The PDK used here is IHP SG13G2 with a modified .lib file: the timing, capacitance and power values were changed, while the .lef, .gds and wire RC files are unchanged. All results below are for the modified .lib, and differ from what the original PDK gives.

<file path="src/rtl/sect239k1_pt_mul_host.sv">
// sect239k1_pt_mul_host
// Host-side serial front end that acts as the initiator of sect239k1_pt_mul.
// A frame is one sync bit (1) followed by DW scalar bits, MSB first. The
// scalar is handed to the multiplier, the block waits for done, and the
// result {x,y} goes back out MSB first (x[DW-1] first, y[0] last).
//
// Ports
//   clk, rst_n        clock (rising edge) and asynchronous active-low reset
//   abort             synchronous soft abort, highest priority in any state
//   rx_bit, rx_valid  serial input, one bit per cycle while rx_valid is high
//   tx_bit, tx_valid  serial output
//   tx_ready          output sink ready
//   busy              high whenever the FSM is not idle
//   err               sticky timeout / rx-overrun flag, cleared by a sync bit
//   pm_clr, pm_start  one-cycle pulses to the multiplier
//   pm_d              scalar to the multiplier
//   pm_done, pm_x, pm_y  multiplier completion and result
//   dbg_state         current FSM state (state_t encoding)
//
// Output handshake: a bit moves on every rising edge where tx_valid and
// tx_ready are both high. While tx_ready is low, tx_valid and tx_bit stay
// unchanged. The input side has no backpressure: rx_valid marks a bit that
// is consumed in that cycle.
module sect239k1_pt_mul_host #(
  parameter int DW      = 239,
  parameter int TO_W    = 24,
  parameter int TIMEOUT = 0
) (
  input  logic          clk,
  input  logic          rst_n,
  input  logic          abort,
  input  logic          rx_bit,
  input  logic          rx_valid,
  output logic          tx_bit,
  output logic          tx_valid,
  input  logic          tx_ready,
  output logic          busy,
  output logic          err,
  output logic          pm_clr,
  output logic          pm_start,
  output logic [DW-1:0] pm_d,
  input  logic          pm_done,
  input  logic [DW-1:0] pm_x,
  input  logic [DW-1:0] pm_y,
  output logic [2:0]    dbg_state
);

  typedef enum logic [2:0] {
    S_IDLE  = 3'd0,
    S_RECV  = 3'd1,
    S_START = 3'd2,
    S_WAIT  = 3'd3,
    S_SEND  = 3'd4
  } state_t;

  // One counter serves both the receive and the send phase, so it must
  // hold 2*DW-1 without wrapping.
  localparam int             CW      = $clog2(2 * DW);
  localparam logic [CW-1:0]  D_LAST  = CW'(DW - 1);
  localparam logic [CW-1:0]  S_LAST  = CW'(2 * DW - 1);
  localparam logic [TO_W-1:0] TO_LAST = (TIMEOUT == 0) ? '0 : TO_W'(TIMEOUT - 1);

  state_t            state_q, state_d;
  logic [CW-1:0]     cnt_q, cnt_d;
  logic [TO_W-1:0]   to_q, to_d;
  logic [DW-1:0]     d_q, d_d;
  logic [2*DW-1:0]   sh_q, sh_d;
  logic              err_q, err_d;
  logic              clr_q, clr_d;

  always_comb begin
    state_d = state_q;
    cnt_d   = cnt_q;
    to_d    = to_q;
    d_d     = d_q;
    sh_d    = sh_q;
    err_d   = err_q;
    clr_d   = 1'b0;
    if (abort) begin
      // pm_d and err are deliberately left alone.
      state_d = S_IDLE;
      cnt_d   = '0;
      to_d    = '0;
      clr_d   = 1'b1;
    end else begin
      unique case (state_q)
        S_IDLE: begin
          if (rx_valid && rx_bit) begin
            state_d = S_RECV;
            cnt_d   = '0;
            err_d   = 1'b0;
          end
        end
        S_RECV: begin
          if (rx_valid) begin
            d_d   = {d_q[DW-2:0], rx_bit};
            cnt_d = cnt_q + CW'(1);
            if (cnt_q == D_LAST) begin
              state_d = S_START;
              cnt_d   = '0;
            end
          end
        end
        S_START: begin
          state_d = S_WAIT;
          to_d    = '0;
        end
        S_WAIT: begin
          if (pm_done) begin
            sh_d    = {pm_x, pm_y};
            state_d = S_SEND;
            cnt_d   = '0;
          end else if ((TIMEOUT != 0) && (to_q == TO_LAST)) begin
            err_d   = 1'b1;
            clr_d   = 1'b1;
            state_d = S_IDLE;
          end else begin
            to_d = to_q + TO_W'(1);
          end
        end
        S_SEND: begin
          if (tx_ready) begin
            sh_d  = {sh_q[2*DW-2:0], 1'b0};
            cnt_d = cnt_q + CW'(1);
            if (cnt_q == S_LAST) begin
              state_d = S_IDLE;
              cnt_d   = '0;
            end
          end
        end
        default: state_d = S_IDLE;
      endcase
      // Input bits arriving while a multiply is in flight are dropped.
      if (rx_valid && ((state_q == S_START) || (state_q == S_WAIT) ||
                       (state_q == S_SEND))) begin
        err_d = 1'b1;
      end
    end
  end

  always_ff @(posedge clk or negedge rst_n) begin
    if (!rst_n) begin
      state_q <= S_IDLE;
      cnt_q   <= '0;
      to_q    <= '0;
      d_q     <= '0;
      sh_q    <= '0;
      err_q   <= 1'b0;
      clr_q   <= 1'b0;
    end else begin
      state_q <= state_d;
      cnt_q   <= cnt_d;
      to_q    <= to_d;
      d_q     <= d_d;
      sh_q    <= sh_d;
      err_q   <= err_d;
      clr_q   <= clr_d;
    end
  end

  assign tx_valid  = (state_q == S_SEND);
  // Gated so a result left behind by an abort never shows on the line.
  assign tx_bit    = tx_valid & sh_q[2*DW-1];
  assign busy      = (state_q != S_IDLE);
  assign err       = err_q;
  assign pm_clr    = clr_q;
  assign pm_start  = (state_q == S_START);
  assign pm_d      = d_q;
  assign dbg_state = state_q;

endmodule
</file>
<file path="config.mk">
export PLATFORM = ihp-sg13g2
export DESIGN_NAME = sect239k1_pt_mul_host
export DESIGN_NICKNAME = d
export VERILOG_FILES = /design/src/rtl/sect239k1_pt_mul_host.sv
export SDC_FILE = /design/constraint.sdc
export NUM_CORES = 1
export LEC_CHECK = 0
export BUFFER_PORTS_ARGS = -buffer_cell sg13g2_buf_2
export CAP_MARGIN = 20
export CORE_ASPECT_RATIO = 1.1
export CORE_MARGIN = 18
export CORE_UTILIZATION = 55
export DETAILED_ROUTE_END_ITERATION = 10
export GPL_TIMING_DRIVEN = 0
export LIB_FILES = /design/modified/sg13g2_stdcell_typ_1p20V_25C.lib
export MAX_ROUTING_LAYER = Metal4
export PLACE_DENSITY = 0.93
export RECOVER_POWER = 100
export SYNTH_ARGS = -nofsm -noshare
export SYNTH_HDL_FRONTEND = slang
export SYNTH_SLANG_ARGS = --single-unit
export TNS_END_PERCENT = 50
</file>
<file path="constraint.sdc">
create_clock -name clk -period 2.1 [get_ports clk]
set_clock_uncertainty 0.2 [all_clocks]
set_input_delay 0.42 -clock clk [delete_from_list [all_inputs] [get_ports clk]]
set_output_delay 0.42 -clock clk [all_outputs]
set_load 0.03 [all_outputs]
</file>
<file path="ihp-sg13g2_excerpts/config.mk">
# Some lines of ihp-sg13g2/config.mk
# A value set with ?= is a default, which the design's own settings replace.
export DONT_USE_CELLS += \
sg13g2_lgcp_1 \
sg13g2_sighold \
sg13g2_slgcp_1 \
sg13g2_dfrbp_2
export MIN_ROUTING_LAYER    ?= Metal2
export MAX_ROUTING_LAYER    ?= Metal5
</file>
<file path="ihp-sg13g2_excerpts/tech.lef">
# Some lines of ihp-sg13g2/lef/sg13g2_tech.lef
LAYER Metal2
  TYPE ROUTING ;
  DIRECTION VERTICAL ;
  PITCH 0.48 ;
  WIDTH 0.20 ;
END Metal2
LAYER Metal3
  TYPE ROUTING ;
  DIRECTION HORIZONTAL ;
  PITCH 0.42 ;
  WIDTH 0.20 ;
END Metal3
LAYER Metal4
  TYPE ROUTING ;
  DIRECTION VERTICAL ;
  PITCH 0.48 ;
  WIDTH 0.20 ;
END Metal4
LAYER Metal5
  TYPE ROUTING ;
  DIRECTION HORIZONTAL ;
  PITCH 0.42 ;
  WIDTH 0.20 ;
END Metal5
# Some lines of ihp-sg13g2/lef/sg13g2_stdcell.lef
SITE CoreSite
  CLASS CORE ;
  SIZE 0.48 BY 3.78 ;
END CoreSite
</file>
<file path="ihp-sg13g2_excerpts/setRC.tcl">
# Some lines of ihp-sg13g2/setRC.tcl
# Resistance in kohm and capacitance in pF, per um of wire. Final timing uses extracted values instead.
set_layer_rc -layer Metal2 -resistance 2.53519E-03 -capacitance 1.69121E-04
set_layer_rc -layer Metal3 -resistance 1.54329E-03 -capacitance 1.82832E-04
set_layer_rc -layer Metal4 -resistance 6.31424E-04 -capacitance 1.66454E-04
set_layer_rc -layer Metal5 -resistance 6.84051E-04 -capacitance 8.57431E-05
set_wire_rc -signal -resistance 2.07259E-03 -capacitance 1.73072E-04
set_wire_rc -clock -resistance 2.48603E-03 -capacitance 1.44812E-04
</file>
<file path="ihp-sg13g2_excerpts/modified/cells.lib">
/* modified .lib: these are not the original PDK's values */
/* Excerpt of the modified library that the flow read. It holds, for a selection of cell families,
   the type with the most total area after synthesis of run 1. It also covers part of the worst
   setup path after synthesis of run 1. Some of that path's arcs have their delay table, with only
   the index points near the path's slews and loads. Of an arc's conditions, only those that set its
   delay on the path are kept. The other tables are samples, cut to their first index points.
   Everything else is left out. */
/* /design/modified/sg13g2_stdcell_typ_1p20V_25C.lib (modified) */
library (sg13g2_stdcell_typ_1p20V_25C) {
  delay_model : table_lookup;
  capacitive_load_unit (1,pf);
  leakage_power_unit : "1pW";
  time_unit : "1ns";
  voltage_unit : "1V";
  nom_voltage : 1.2;
  power_lut_template (POWER_7x7ds1) {
    variable_1 : input_transition_time;
    variable_2 : total_output_net_capacitance;
  }
  lu_table_template (TIMING_DELAY_7x7ds1) {
    variable_1 : input_net_transition;
    variable_2 : total_output_net_capacitance;
  }
  power_lut_template (passive_POWER_7x1ds1) {
    variable_1 : input_transition_time;
  }
  cell (sg13g2_a21o_1) {
    area : 12.7008;
    cell_leakage_power : 109.224;
    pin (X) {
      direction : "output";
      function : "((A1*A2)+B1)";
    }
    pin (A1) {
      direction : "input";
      capacitance : 0.00225559;
    }
    pin (A2) {
      direction : "input";
      capacitance : 0.00233009;
    }
    pin (B1) {
      direction : "input";
      capacitance : 0.00218425;
    }
  }
  cell (sg13g2_a21oi_2) {
    area : 14.5152;
    pin (Y) {
      direction : "output";
      function : "!((A1*A2)+B1)";
      timing () {
        related_pin : "A1";
        timing_sense : negative_unate;
        timing_type : combinational;
        cell_rise (TIMING_DELAY_7x7ds1) {
          index_1 ("0.0186, 0.0966, 0.174");
          index_2 ("0.001, 0.0468, 0.078");
          values ( \
            "0.0490926, 0.205298, 0.309352", \
            "0.0773926, 0.242527, 0.34711", \
            "0.0922755, 0.273724, 0.379623" \
          );
        }
      }
    }
    pin (A1) {
      direction : "input";
      capacitance : 0.00482482;
    }
    pin (A2) {
      direction : "input";
      capacitance : 0.00504663;
    }
    pin (B1) {
      direction : "input";
      capacitance : 0.00468129;
    }
  }
  cell (sg13g2_and2_1) {
    area : 9.072;
    cell_leakage_power : 112.84;
    pin (X) {
      direction : "output";
      function : "(A*B)";
      timing () {
        related_pin : "A";
        timing_sense : positive_unate;
        timing_type : combinational;
        cell_rise (TIMING_DELAY_7x7ds1) {
          index_1 ("0.0186, 0.0966");
          index_2 ("0.001, 0.0234, 0.039");
          values ( \
            "0.114695, 0.233692, 0.309298", \
            "0.170383, 0.291064, 0.366539" \
          );
        }
      }
    }
    pin (A) {
      direction : "input";
      capacitance : 0.00239001;
    }
    pin (B) {
      direction : "input";
      capacitance : 0.00238395;
    }
  }
  cell (sg13g2_buf_16) {
    area : 45.36;
    pin (X) {
      direction : "output";
      function : "A";
      timing () {
        related_pin : "A";
        timing_sense : positive_unate;
        timing_type : combinational;
        cell_rise (TIMING_DELAY_7x7ds1) {
          index_1 ("0.0186, 0.0966");
          index_2 ("0.001, 0.3744, 0.624");
          values ( \
            "0.0671635, 0.15593, 0.208804", \
            "0.112332, 0.202531, 0.255293" \
          );
        }
      }
    }
    pin (A) {
      direction : "input";
      capacitance : 0.0150039;
    }
  }
  cell (sg13g2_buf_4) {
    area : 14.5152;
    cell_leakage_power : 165.303;
    pin (X) {
      direction : "output";
      function : "A";
      internal_power () {
        related_pin : "A";
        rise_power (POWER_7x7ds1) {
          index_1 ("0.0186, 0.0966");
          index_2 ("0.001, 0.0936, 0.156");
          values ( \
            "0.0102249, 0.0112344, 0.0113148", \
            "0.0100751, 0.0107792, 0.0109531" \
          );
        }
      }
    }
    pin (A) {
      direction : "input";
      capacitance : 0.00325789;
    }
  }
  cell (sg13g2_dfrbpq_1) {
    area : 48.9888;
    cell_leakage_power : 423.728;
    pin (Q) {
      direction : "output";
      function : "IQ";
      timing () {
        related_pin : "CLK";
        timing_sense : non_unate;
        timing_type : rising_edge;
        cell_fall (TIMING_DELAY_7x7ds1) {
          index_1 ("0.0186, 0.0966");
          index_2 ("0.0234, 0.039");
          values ( \
            "0.24885, 0.29004", \
            "0.293755, 0.335108" \
          );
        }
      }
    }
    pin (CLK) {
      direction : "input";
      capacitance : 0.0025758;
      internal_power () {
        rise_power (passive_POWER_7x1ds1) {
          index_1 ("0.0186, 0.0966, 0.174");
          values ( \
            "0.00773276, 0.00746235, 0.00748083" \
          );
        }
      }
    }
    pin (D) {
      direction : "input";
      capacitance : 0.00132025;
    }
    pin (RESET_B) {
      direction : "input";
      capacitance : 0.00473059;
    }
    ff (IQ,IQN) {
      clear : "RESET_B'";
      clocked_on : "CLK";
      next_state : "D";
    }
  }
  cell (sg13g2_inv_1) {
    area : 5.4432;
    cell_leakage_power : 39.692;
    pin (Y) {
      direction : "output";
      function : "!(A)";
    }
    pin (A) {
      direction : "input";
      capacitance : 0.00220794;
    }
  }
  cell (sg13g2_inv_4) {
    area : 10.8864;
    pin (Y) {
      direction : "output";
      function : "!(A)";
      timing () {
        related_pin : "A";
        timing_sense : negative_unate;
        timing_type : combinational;
        cell_rise (TIMING_DELAY_7x7ds1) {
          index_1 ("0.0186, 0.0966");
          index_2 ("0.001, 0.0936");
          values ( \
            "0.0195507, 0.0987592", \
            "0.0363472, 0.148384" \
          );
        }
      }
    }
    pin (A) {
      direction : "input";
      capacitance : 0.00864025;
    }
  }
  cell (sg13g2_mux2_1) {
    area : 18.144;
    cell_leakage_power : 118.243;
    pin (X) {
      direction : "output";
      function : "(!S*A0)+(S*A1)";
      timing () {
        related_pin : "S";
        timing_sense : negative_unate;
        timing_type : combinational;
        when : "(A0 * !A1)";
        cell_fall (TIMING_DELAY_7x7ds1) {
          index_1 ("0.0186, 0.0966, 0.174");
          index_2 ("0.001, 0.0234");
          values ( \
            "0.137221, 0.202637", \
            "0.170272, 0.235617", \
            "0.191333, 0.256561" \
          );
        }
      }
      internal_power () {
        related_pin : "S";
        rise_power (POWER_7x7ds1) {
          index_1 ("0.0186, 0.0966");
          index_2 ("0.001, 0.0234");
          values ( \
            "0.00499222, 0.00520155", \
            "0.00494199, 0.0051407" \
          );
        }
      }
    }
    pin (A0) {
      direction : "input";
      capacitance : 0.00269713;
    }
    pin (A1) {
      direction : "input";
      capacitance : 0.00279807;
    }
    pin (S) {
      direction : "input";
      capacitance : 0.0048988;
    }
  }
  cell (sg13g2_nand2_1) {
    area : 7.2576;
    cell_leakage_power : 55.247;
    pin (Y) {
      direction : "output";
      function : "!(A*B)";
      timing () {
        related_pin : "B";
        timing_sense : negative_unate;
        timing_type : combinational;
        cell_fall (TIMING_DELAY_7x7ds1) {
          index_1 ("0.0186, 0.0966");
          index_2 ("0.001, 0.0234");
          values ( \
            "0.0350609, 0.128175", \
            "0.0596944, 0.16506" \
          );
        }
      }
    }
    pin (A) {
      direction : "input";
      capacitance : 0.00320338;
    }
    pin (B) {
      direction : "input";
      capacitance : 0.00330571;
    }
  }
  cell (sg13g2_nor2_1) {
    area : 7.2576;
    cell_leakage_power : 60.5342;
    pin (Y) {
      direction : "output";
      function : "!(A+B)";
    }
    pin (A) {
      direction : "input";
      capacitance : 0.00237173;
    }
    pin (B) {
      direction : "input";
      capacitance : 0.00227687;
    }
  }
  cell (sg13g2_nor2_2) {
    area : 10.8864;
    pin (Y) {
      direction : "output";
      function : "!(A+B)";
      timing () {
        related_pin : "A";
        timing_sense : negative_unate;
        timing_type : combinational;
        cell_rise (TIMING_DELAY_7x7ds1) {
          index_1 ("0.0186, 0.0966");
          index_2 ("0.001, 0.0234, 0.039");
          values ( \
            "0.0390007, 0.105141, 0.150044", \
            "0.0621008, 0.135529, 0.18122" \
          );
        }
      }
    }
    pin (A) {
      direction : "input";
      capacitance : 0.00452659;
    }
    pin (B) {
      direction : "input";
      capacitance : 0.00437137;
    }
  }
  cell (sg13g2_o21ai_1) {
    area : 9.072;
    cell_leakage_power : 51.9224;
    pin (Y) {
      direction : "output";
      function : "!((A1+A2)*B1)";
      timing () {
        related_pin : "A1";
        timing_sense : negative_unate;
        timing_type : combinational;
        cell_rise (TIMING_DELAY_7x7ds1) {
          index_1 ("0.0186, 0.0966");
          index_2 ("0.001, 0.0234, 0.039");
          values ( \
            "0.0675099, 0.225863, 0.334294", \
            "0.0963018, 0.258592, 0.367309" \
          );
        }
      }
    }
    pin (A1) {
      direction : "input";
      capacitance : 0.00249495;
    }
    pin (A2) {
      direction : "input";
      capacitance : 0.00247204;
    }
    pin (B1) {
      direction : "input";
      capacitance : 0.00237513;
    }
  }
  cell (sg13g2_or4_1) {
    area : 14.5152;
    cell_leakage_power : 62.0545;
    pin (X) {
      direction : "output";
      function : "(A+B+C+D)";
      timing () {
        related_pin : "A";
        timing_sense : positive_unate;
        timing_type : combinational;
        cell_rise (TIMING_DELAY_7x7ds1) {
          index_1 ("0.0186, 0.0966");
          index_2 ("0.001, 0.0234, 0.039");
          values ( \
            "0.0682255, 0.138563, 0.18319", \
            "0.111736, 0.181919, 0.226561" \
          );
        }
      }
    }
    pin (A) {
      direction : "input";
      capacitance : 0.00256197;
    }
    pin (B) {
      direction : "input";
      capacitance : 0.00247218;
    }
    pin (C) {
      direction : "input";
      capacitance : 0.00243975;
    }
    pin (D) {
      direction : "input";
      capacitance : 0.00235847;
    }
  }
}
</file>
(results with the modified .lib)
### Cells and area after synthesis of run 1, for the excerpt's cell types

Cells by type:

| library cell | number | area of all instances (sq um) |
|---|---|---|
| dfrbpq_1 | 731 | 35810.8 |
| mux2_1 | 1195 | 21682.1 |
| buf_4 | 60 | 870.9 |
| a21o_1 | 11 | 139.7 |
| o21ai_1 | 13 | 117.9 |
| buf_16 | 2 | 90.7 |
| nand2_1 | 10 | 72.6 |
| and2_1 | 7 | 63.5 |
| inv_1 | 7 | 38.1 |
| nor2_1 | 4 | 29.0 |
| or4_1 | 2 | 29.0 |
| a21oi_2 | 1 | 14.5 |
| inv_4 | 1 | 10.9 |
| nor2_2 | 1 | 10.9 |
| types not in the excerpt (17) | 142 | 1848.7 |
| total | 2187 | 60829.4 |

### Slew, load and delay along the worst setup path after synthesis of run 1

Ideal clock, no wire load.

| launch | value |
|---|---|
| kind | register -> register |
| clock arrival at the launching flip-flop | 0.0000 ns |

Arcs:

| library cell | pins | transitions | slew at the input (ns) | load (pF) | cell delay (ns) | output arrival (ns) |
|---|---|---|---|---|---|---|
| dfrbpq_1 | CLK to Q | rise to fall | 0.0000 | 0.0374 | 0.2751 | 0.2751 |
| buf_8 | A to X | fall to fall | 0.1432 | 0.0242 | 0.1483 | 0.4234 |
| nor2_2 | A to Y | fall to rise | 0.0353 | 0.0069 | 0.0617 | 0.4851 |
| nand2_1 | B to Y | rise to fall | 0.0494 | 0.0031 | 0.0541 | 0.5391 |
| buf_4 | A to X | fall to fall | 0.0426 | 0.0224 | 0.1066 | 0.6457 |
| inv_4 | A to Y | fall to rise | 0.0392 | 0.0359 | 0.0571 | 0.7028 |
| nand2_1 | B to Y | rise to fall | 0.0549 | 0.0049 | 0.0636 | 0.7664 |
| a21oi_2 | A1 to Y | fall to rise | 0.0434 | 0.0077 | 0.0812 | 0.8476 |
| buf_8 | A to X | rise to rise | 0.0727 | 0.0382 | 0.1162 | 0.9638 |
| buf_16 | A to X | rise to rise | 0.0415 | 0.0408 | 0.0900 | 1.0538 |
| buf_8 | A to X | rise to rise | 0.0302 | 0.0549 | 0.0991 | 1.1529 |
| buf_8 | A to X | rise to rise | 0.0490 | 0.0494 | 0.1076 | 1.2606 |
| mux2_1 | S to X | rise to fall | 0.0468 | 0.0013 | 0.1501 | 1.4107 |

| end of the path | value |
|---|---|
| data arrival time | 1.4107 ns |
| required time | 1.7554 ns |
| path slack | 0.3447 ns |

(results with the modified .lib)
==> reports/qor.txt, run 1 <==
Status - finished with violations
Violated checks - max-fanout violations
Syn nets - 2,672
YS warnings - 1
Metal3 usage - 21.13%
TritonCTS clock tree - built
Share of cells above drive strength 1 - 25.02%
CP Capture Type - flop
WL/cell - 41.92 um
Top cell by count, worst path - buf_8
Routed WL - 138.4 mm
Post-synthesis compound-gate area fraction - 0.6530%
Cell Rows - 92
GRT Metal4 Usage - 0.4338%
Mapped Cells - 2,187
Syn-to-layout area delta - 22.78%
Rel. slew slack - 85.77%
Final setup vio count - 0
RD Place Congestion - 0.7965
Total gr overflow - 0
Clock sink total - 731
Flops & latches, synth - 731
Clk slew on worst S/H paths - 0.03 ns
Final core occ - 67.79%
Crit path capture - sh_q[224]$_DFFE_PN0P_
DP HPWL - 105.8 mm
Simple-Gate Fraction of Synth Area - 0.8680%
Final instance area - 74,690 sq um
Highest clock rate - 487.7 MHz
Routed vias - 22,250
Setup crit start - dbg_state[0]$_DFFE_PN0P_
Leakage - 2184 nW
Data required time of the worst path - 2.17 ns
Xor and xnor area share after synthesis - 0%
Tcrit/Tclk final - 97.64%
CP startpoint kind - flop
Antenna Cells - 0
Worst path max stage delay - 0.26 ns
Die Width - 353.1 um
Initial antenna violation count - 0
Power density over cell area - 379.2 nW/um^2
Crit path DAT - 2.12 ns
Root Driver - buf_16
RSZ-0062 raised after global routing - yes
Non-filler cells, final - 3,301
Vias in the first global route - 24,310
Seq/Total Area, Yosys - 58.87%
GR Util Metal2 - 30.64%
First-pass GRT wire length - 201.5 mm
GRT Util Overall - 17.71%
Crit path kind - flop to flop
Hold WS - 0.1111 ns
Io pins - 733
Max-Cap Viols - 0
Final max-slew violation count - 0
Drc violations - 0
FF-to-FF End - sh_q[224]$_DFFE_PN0P_
Largest net degree at the start of global routing - 17
Clock Latency Late Sink - 0.41 ns
FF-to-FF setup slack - 0.05 ns
Drt first pass iters - 4
GRT Max-Usage Layer - Metal2
CP cell instances - buf_8, nor2_2, nand2_2, buf_8, inv_8, nand2_1, a21oi_2, buf_8, buf_8, buf_4, buf_1, mux2_1
Maximum vdd ir drop - 0.005471 V
Hold path start - pm_y[147]
Die H - 384.8 um
Post-Syn Area - 60,830 sq um
R2R depth - 12
CTS H-Tree Depth - 4
Netlist cell types - 31
Hold WC Path Type - primary input to flop
Fin. Hold Viols - 0
TritonCTS buffer count - 109
Core ar. - 110,200 sq um
Nets@finish - 3,783
Mux cell area share after synthesis - 35.64%
Worst setup margin - 0.04949 ns
Clk buf depth - 3
Final Critical Period - 2.051 ns
Setup WS pre-CTS - -0.5534 ns
Pins over their fanout limit - 1
Worst path slowest cell - buf_1
Die area - 135,900 sq um
Tap cells - 0
Syn avg cell area - 27.81 sq um
Initial DRC count - 1,458
Filler cells - 4,366
Slew @ Worst Pin - 0.3568 ns
Post-route ant nets - 0
DP Area - 69,320 sq um
Combinational family with the most area after synthesis - multiplexers
DP Cell Count - 3,174
Reg2reg start - dbg_state[0]$_DFFE_PN0P_
Vias per inst - 6.739
Initial Util - 55.21%
Port Buf Inserts - 731
CP Max Fanout - 8
layout make-up:
| class | instances | area (sq um) | area share [%] |
|---|---|---|---|
| inverters | 8 | 56.25 | 0.07531 |
| repair buffers | 1001 | 8657 | 11.59 |
| multi-input cells | 1285 | 22610 | 30.27 |
| clock buffers | 114 | 5171 | 6.924 |
| flip-flops and latches | 731 | 35810 | 47.95 |
| plain buffers | 162 | 2379 | 3.185 |
synth_stat cells:
| library cell | instances | area share, % |
|---|---|---|
| nand2_1 | 10 | 0.12 |
| nor4_1 | 1 | 0.018 |
| nor3_2 | 1 | 0.027 |
| dfrbpq_1 | 731 | 59 |
| inv_1 | 7 | 0.063 |
| a21oi_2 | 1 | 0.024 |
| nand2b_1 | 8 | 0.12 |
| or3_1 | 1 | 0.021 |
| or2_1 | 3 | 0.045 |
| mux2_1 | 1195 | 36 |
| nand3_1 | 6 | 0.089 |
| a21oi_1 | 1 | 0.015 |
| nand4_1 | 3 | 0.054 |
| nand3b_1 | 1 | 0.021 |
| buf_2 | 44 | 0.66 |
| or4_1 | 2 | 0.048 |
| a21o_1 | 11 | 0.23 |
| nor2_2 | 1 | 0.018 |
| and4_1 | 3 | 0.072 |
| a22oi_1 | 4 | 0.071 |
| buf_1 | 21 | 0.25 |
| nor3_1 | 3 | 0.045 |
| o21ai_1 | 13 | 0.19 |
| a221oi_1 | 5 | 0.12 |
| inv_4 | 1 | 0.018 |
| buf_8 | 36 | 1.4 |
| and3_1 | 1 | 0.021 |
| and2_1 | 7 | 0.10 |
| buf_4 | 60 | 1.4 |
| nor2_1 | 4 | 0.048 |
| buf_16 | 2 | 0.15 |
critical path: cells and delay by family (launching register included):
| kind | cells | cell delay, ns |
|---|---|---|
| buf+inv | 7 | 0.91 |
| simple gates | 3 | 0.23 |
| flops | 1 | 0.23 |
| mux | 1 | 0.23 |
| compound gates | 1 | 0.10 |
cell usage in the layout (no fill, tap or decap), types with 4 or more instances in the layout:
master,netlist,layout
nand2_1,10,9
nor2_1,4,4
mux2_1,1195,1195
nand2b_1,8,8
inv_1,7,7
nand3_1,6,6
a22oi_1,4,4
buf_4,60,81
dfrbpq_1,731,729
and2_1,7,7
o21ai_1,13,13
buf_16,2,118
buf_8,36,49
a221oi_1,5,5
a21o_1,11,11
buf_2,44,571
buf_1,21,456
worst min path at each step:
stage / to / cells after the start
6_report: sh_q[147]$_DFFE_PN0P_ / 3
4_1_cts: sh_q[84]$_DFFE_PN0P_ / 3
5_1_grt: sh_q[151]$_DFFE_PN0P_ / 3
3_3_place_gp: sh_q[329]$_DFFE_PN0P_ / 1
2_1_floorplan: sh_q[477]$_DFFE_PN0P_ / 1
3_5_place_dp: sh_q[347]$_DFFE_PN0P_ / 1
per-layer routing:
layer   vias up  routed length, um
Metal1    10730                  -
Metal5        -                  0
Metal3      512              63950
Metal2    11000              70530
Metal4        0               3910
flip-flops by register name, summed over array words and instances (netlist names):
register   cells
cnt_q          9
dbg_state      3
err            1
pm_clr         1
pm_d         239
sh_q         478
logic make-up (layout without fill, tap and decap cells):
kind of cell / after synthesis / after routing
buffers and inverters: 171 / 1285
muxes: 1195 / 1195
DFF: 731 / 731
AOI/OAI and AO/OA: 35 / 35
and+or+nand+nor: 55 / 55
power by group:
part | internal (mW) | total (mW) | switching (mW)
clock network | 4.48 | 8.29 | 3.81
logic | 1.27 | 2.49 | 1.22
registers | 16.4 | 17.5 | 1.18
total | 22.1 | 28.3 | 6.20
through the flow:
step / total power, mW / setup TNS (ns)
floorplan: 18.65 / 0
global placement: 19.96 / -5924.97
detailed placement: 19.96 / -122.80
CTS: 28.27 / 0
global route: 29.26 / -1.703
finish: 28.32 / 0
what timing repair did:
| action | 4_1_cts | 5_1_grt |
|---|---|---|
| setup endpoints to repair | 555 | 569 |
| hold endpoints to repair | 2 | 0 |
| pin swaps | 1 | 3 |
| hold buffers | 2 | 0 |
| gates cloned | 0 | 0 |
| setup buffers | 5 | 6 |
| gates resized for setup | 60 | 72 |
(Power assumes the default switching activity.)
==> run 2, diff against run 1 <==
CORE_ASPECT_RATIO = default   (was 1.1)
(results with the modified .lib)
==> reports/qor.txt, run 2 (synthesized netlist as in run 1, its figures left out) <==
Pins over their fanout limit - 1 (unchanged)
Cell Rows - 87 (was 92)
CP startpoint kind - flop (unchanged)
Most common cell after layout, fill and taps aside - mux2_1 (unchanged)
Maximum vdd ir drop - 0.006763 V (was 0.005471 V)
Core ar. - 109,200 sq um (was 110,200 sq um)
Antenna Cells - 0 (unchanged)
Total gr overflow - 0 (unchanged)
Sw Share - 22.61% (was 21.90%)
Max-Cap Viols - 0 (unchanged)
Biggest register - sh_q (unchanged)
Nets@finish - 3,854 (was 3,783)
Flop pwr share - 61.4% (was 61.9%)
Io pins - 733 (unchanged)
Vias in the first global route - 24,260 (was 24,310)
Clock Latency Late Sink - 0.44 ns (was 0.41 ns)
Final setup vio count - 1 (was 0)
Top cell by count, worst path - buf_1 (was buf_8)
Max reg flops - 478 (unchanged)
Port Buf Inserts - 731 (unchanged)
Int Pwr - 22.17 mW (was 22.12 mW)
Worst path slowest cell - buf_1 (unchanged)
Commonest non-fill, non-tap cells in the layout - mux2_1 (1,195), dfrbpq_1 (730), buf_2 (657) (was mux2_1 (1,195), dfrbpq_1 (729), buf_2 (571))
Die area - 135,800 sq um (was 135,900 sq um)
CP Capture Type - flop (unchanged)
Clock sink total - 731 (unchanged)
WL/cell - 43.94 um (was 41.92 um)
Slew @ Worst Pin - 0.3464 ns (was 0.3568 ns)
Die Width - 368.6 um (was 353.1 um)
Worst setup margin - -0.01161 ns (was 0.04949 ns)
Routed WL - 148.2 mm (was 138.4 mm)
CTS H-Tree Depth - 4 (unchanged)
Initial antenna violation count - 0 (unchanged)
Non-filler cells, final - 3,372 (was 3,301)
Final core occ - 69.38% (was 67.79%)
Rel. slew slack - 86.19% (was 85.77%)
RSZ-0062 raised after global routing - yes (unchanged)
Initial Util - 55.69% (was 55.21%)
Tap cells - 0 (unchanged)
Clock power share - 29.4% (was 29.3%)
Gate power share - 9.2% (was 8.8%)
Leakage - 2094 nW (was 2184 nW)
Vias per inst - 6.966 (was 6.739)
Power density over cell area - 378.0 nW/um^2 (was 379.2 nW/um^2)
Crit path kind - flop to flop (unchanged)
Hold WC Path Type - primary input to flop (unchanged)
Syn-to-layout area delta - 24.59% (was 22.78%)
Initial DRC count - 1,421 (was 1,458)
Routed vias - 23,490 (was 22,250)
Data required time of the worst path - 2.19 ns (was 2.17 ns)
Largest net degree at the start of global routing - 17 (unchanged)
Status - finished with violations (unchanged)
GRT Util Overall - 17.73% (was 17.71%)
DP Cell Count - 3,172 (was 3,174)
Tcrit/Tclk final - 100.6% (was 97.64%)
FF-to-FF setup slack - -0.01 ns (was 0.05 ns)
Final Critical Period - 2.112 ns (was 2.051 ns)
CP Max Fanout - 8 (unchanged)
Worst path max stage delay - 0.35 ns (was 0.26 ns)
Highest clock rate - 473.6 MHz (was 487.7 MHz)
Post-route ant nets - 0 (unchanged)
First-pass GRT wire length - 202.5 mm (was 201.5 mm)
TritonCTS buffer count - 109 (unchanged)
Clk slew on worst S/H paths - 0.04 ns (was 0.03 ns)
Share of cells above drive strength 1 - 26.28% (was 25.02%)
CP cell instances - buf_2, buf_8, nand2_2, buf_8, buf_16, buf_1, buf_4, buf_1, buf_1, mux2_1, mux2_1 (was buf_8, nor2_2, nand2_2, buf_8, inv_8, nand2_1, a21oi_2, buf_8, buf_8, buf_4, buf_1, mux2_1)
Net Sw Power - 6.478 mW (was 6.203 mW)
Root Driver - buf_16 (unchanged)
Drt first pass iters - 4 (unchanged)
RD Place Congestion - 0.7900 (was 0.7965)
Final max-slew violation count - 0 (unchanged)
Clk buf depth - 3 (unchanged)
Die H - 368.6 um (was 384.8 um)
DP HPWL - 106.8 mm (was 105.8 mm)
Fin. Hold Viols - 0 (unchanged)
TritonCTS clock tree - built (unchanged)
Violated checks - max-fanout violations, negative setup slack (was max-fanout violations)
Hold WS - 0.1112 ns (was 0.1111 ns)
Crit path DAT - 2.21 ns (was 2.12 ns)
Drc violations - 0 (unchanged)
-- run 2: changes by cell type in the layout (fill, tap and decap cells not counted), moves of 5 or more --
cell,previous run,this run
dlygate4sd3_1,2,79
buf_4,81,60
buf_1,456,391
buf_2,571,657
buf_8,49,44
-- run 2: layout make-up --
type                    instances  area (sq um)
flip-flops and latches        731         35810
fillers                      4164         33440
multi-input cells            1285         22620
repair buffers               1072          9812
clock buffers                 114          5171
plain buffers                 162          2321
inverters                       8         56.25
-- run 2: path summary, 6_finish.rpt --
path                                                from                     to  depth (start not counted)
worst max-delay path            dbg_state[2]$_DFFE_PN0P_  sh_q[260]$_DFFE_PN0P_                         11
worst min-delay path                           pm_x[130]  sh_q[369]$_DFFE_PN0P_                          3
worst max register to register  dbg_state[2]$_DFFE_PN0P_  sh_q[260]$_DFFE_PN0P_                         11
worst min register to register      sh_q[10]$_DFFE_PN0P_   sh_q[10]$_DFFE_PN0P_                          1
max in group asynchronous                          rst_n  sh_q[172]$_DFFE_PN0P_                          6
min in group asynchronous                          rst_n   cnt_q[7]$_DFFE_PN0P_                          2
-- run 2: layer usage --
metal   routed length (um)  track usage (%)  vias to the layer above  part of all wire (%)
Metal4                7336           0.6611                        0                   5.0
Metal2               81380            33.00                    11840                    55
Metal3               59460            19.16                      753                    40
Metal1                   -                -                    10900                     -
Metal5                   0                -                        -                     0
-- run 2: worst max-delay path, delay by kind of cell, from the launching register on --
family / cells / cell delay (ns)
buffers and inverters: 8 / 1.17
flip-flops: 1 / 0.21
multiplexers: 2 / 0.40
AND/OR/NAND/NOR: 1 / 0.04
-- run 2: stage by stage --
step                      instance area (sq um)  setup TNS [ns]  power (mW)  setup slack [ns]
after CTS                                 74740               0       28.30          0.006653
after detailed placement                  69300         -233.01       19.96           -0.6908
after global routing                      75790         -0.1152       29.57          -0.03102
after global placement                    67460        -5918.19       19.97            -8.482
after floorplan                           60830               0       18.65            0.3447
final                                     75790        -0.01161       28.65          -0.01161
-- run 2: power groups by stage --
stage	sequential, mW	combinational (mW)	clock, mW
after global routing	17.8	2.89	8.89
after CTS	17.5	2.46	8.34
after floorplan	17.2	1.47	0
after detailed placement	17.6	2.40	0
after global placement	17.8	2.14	0
final	17.6	2.64	8.43
-- run 2: what timing repair did --
item | CTS | global route
gates resized for setup | 32 | 53
pin swaps | 3 | 1
setup buffers | 9 | 0
hold buffers | 1 | 78
endpoints found under the setup margin | 653 | 220
endpoints found under the hold margin | 1 | 78
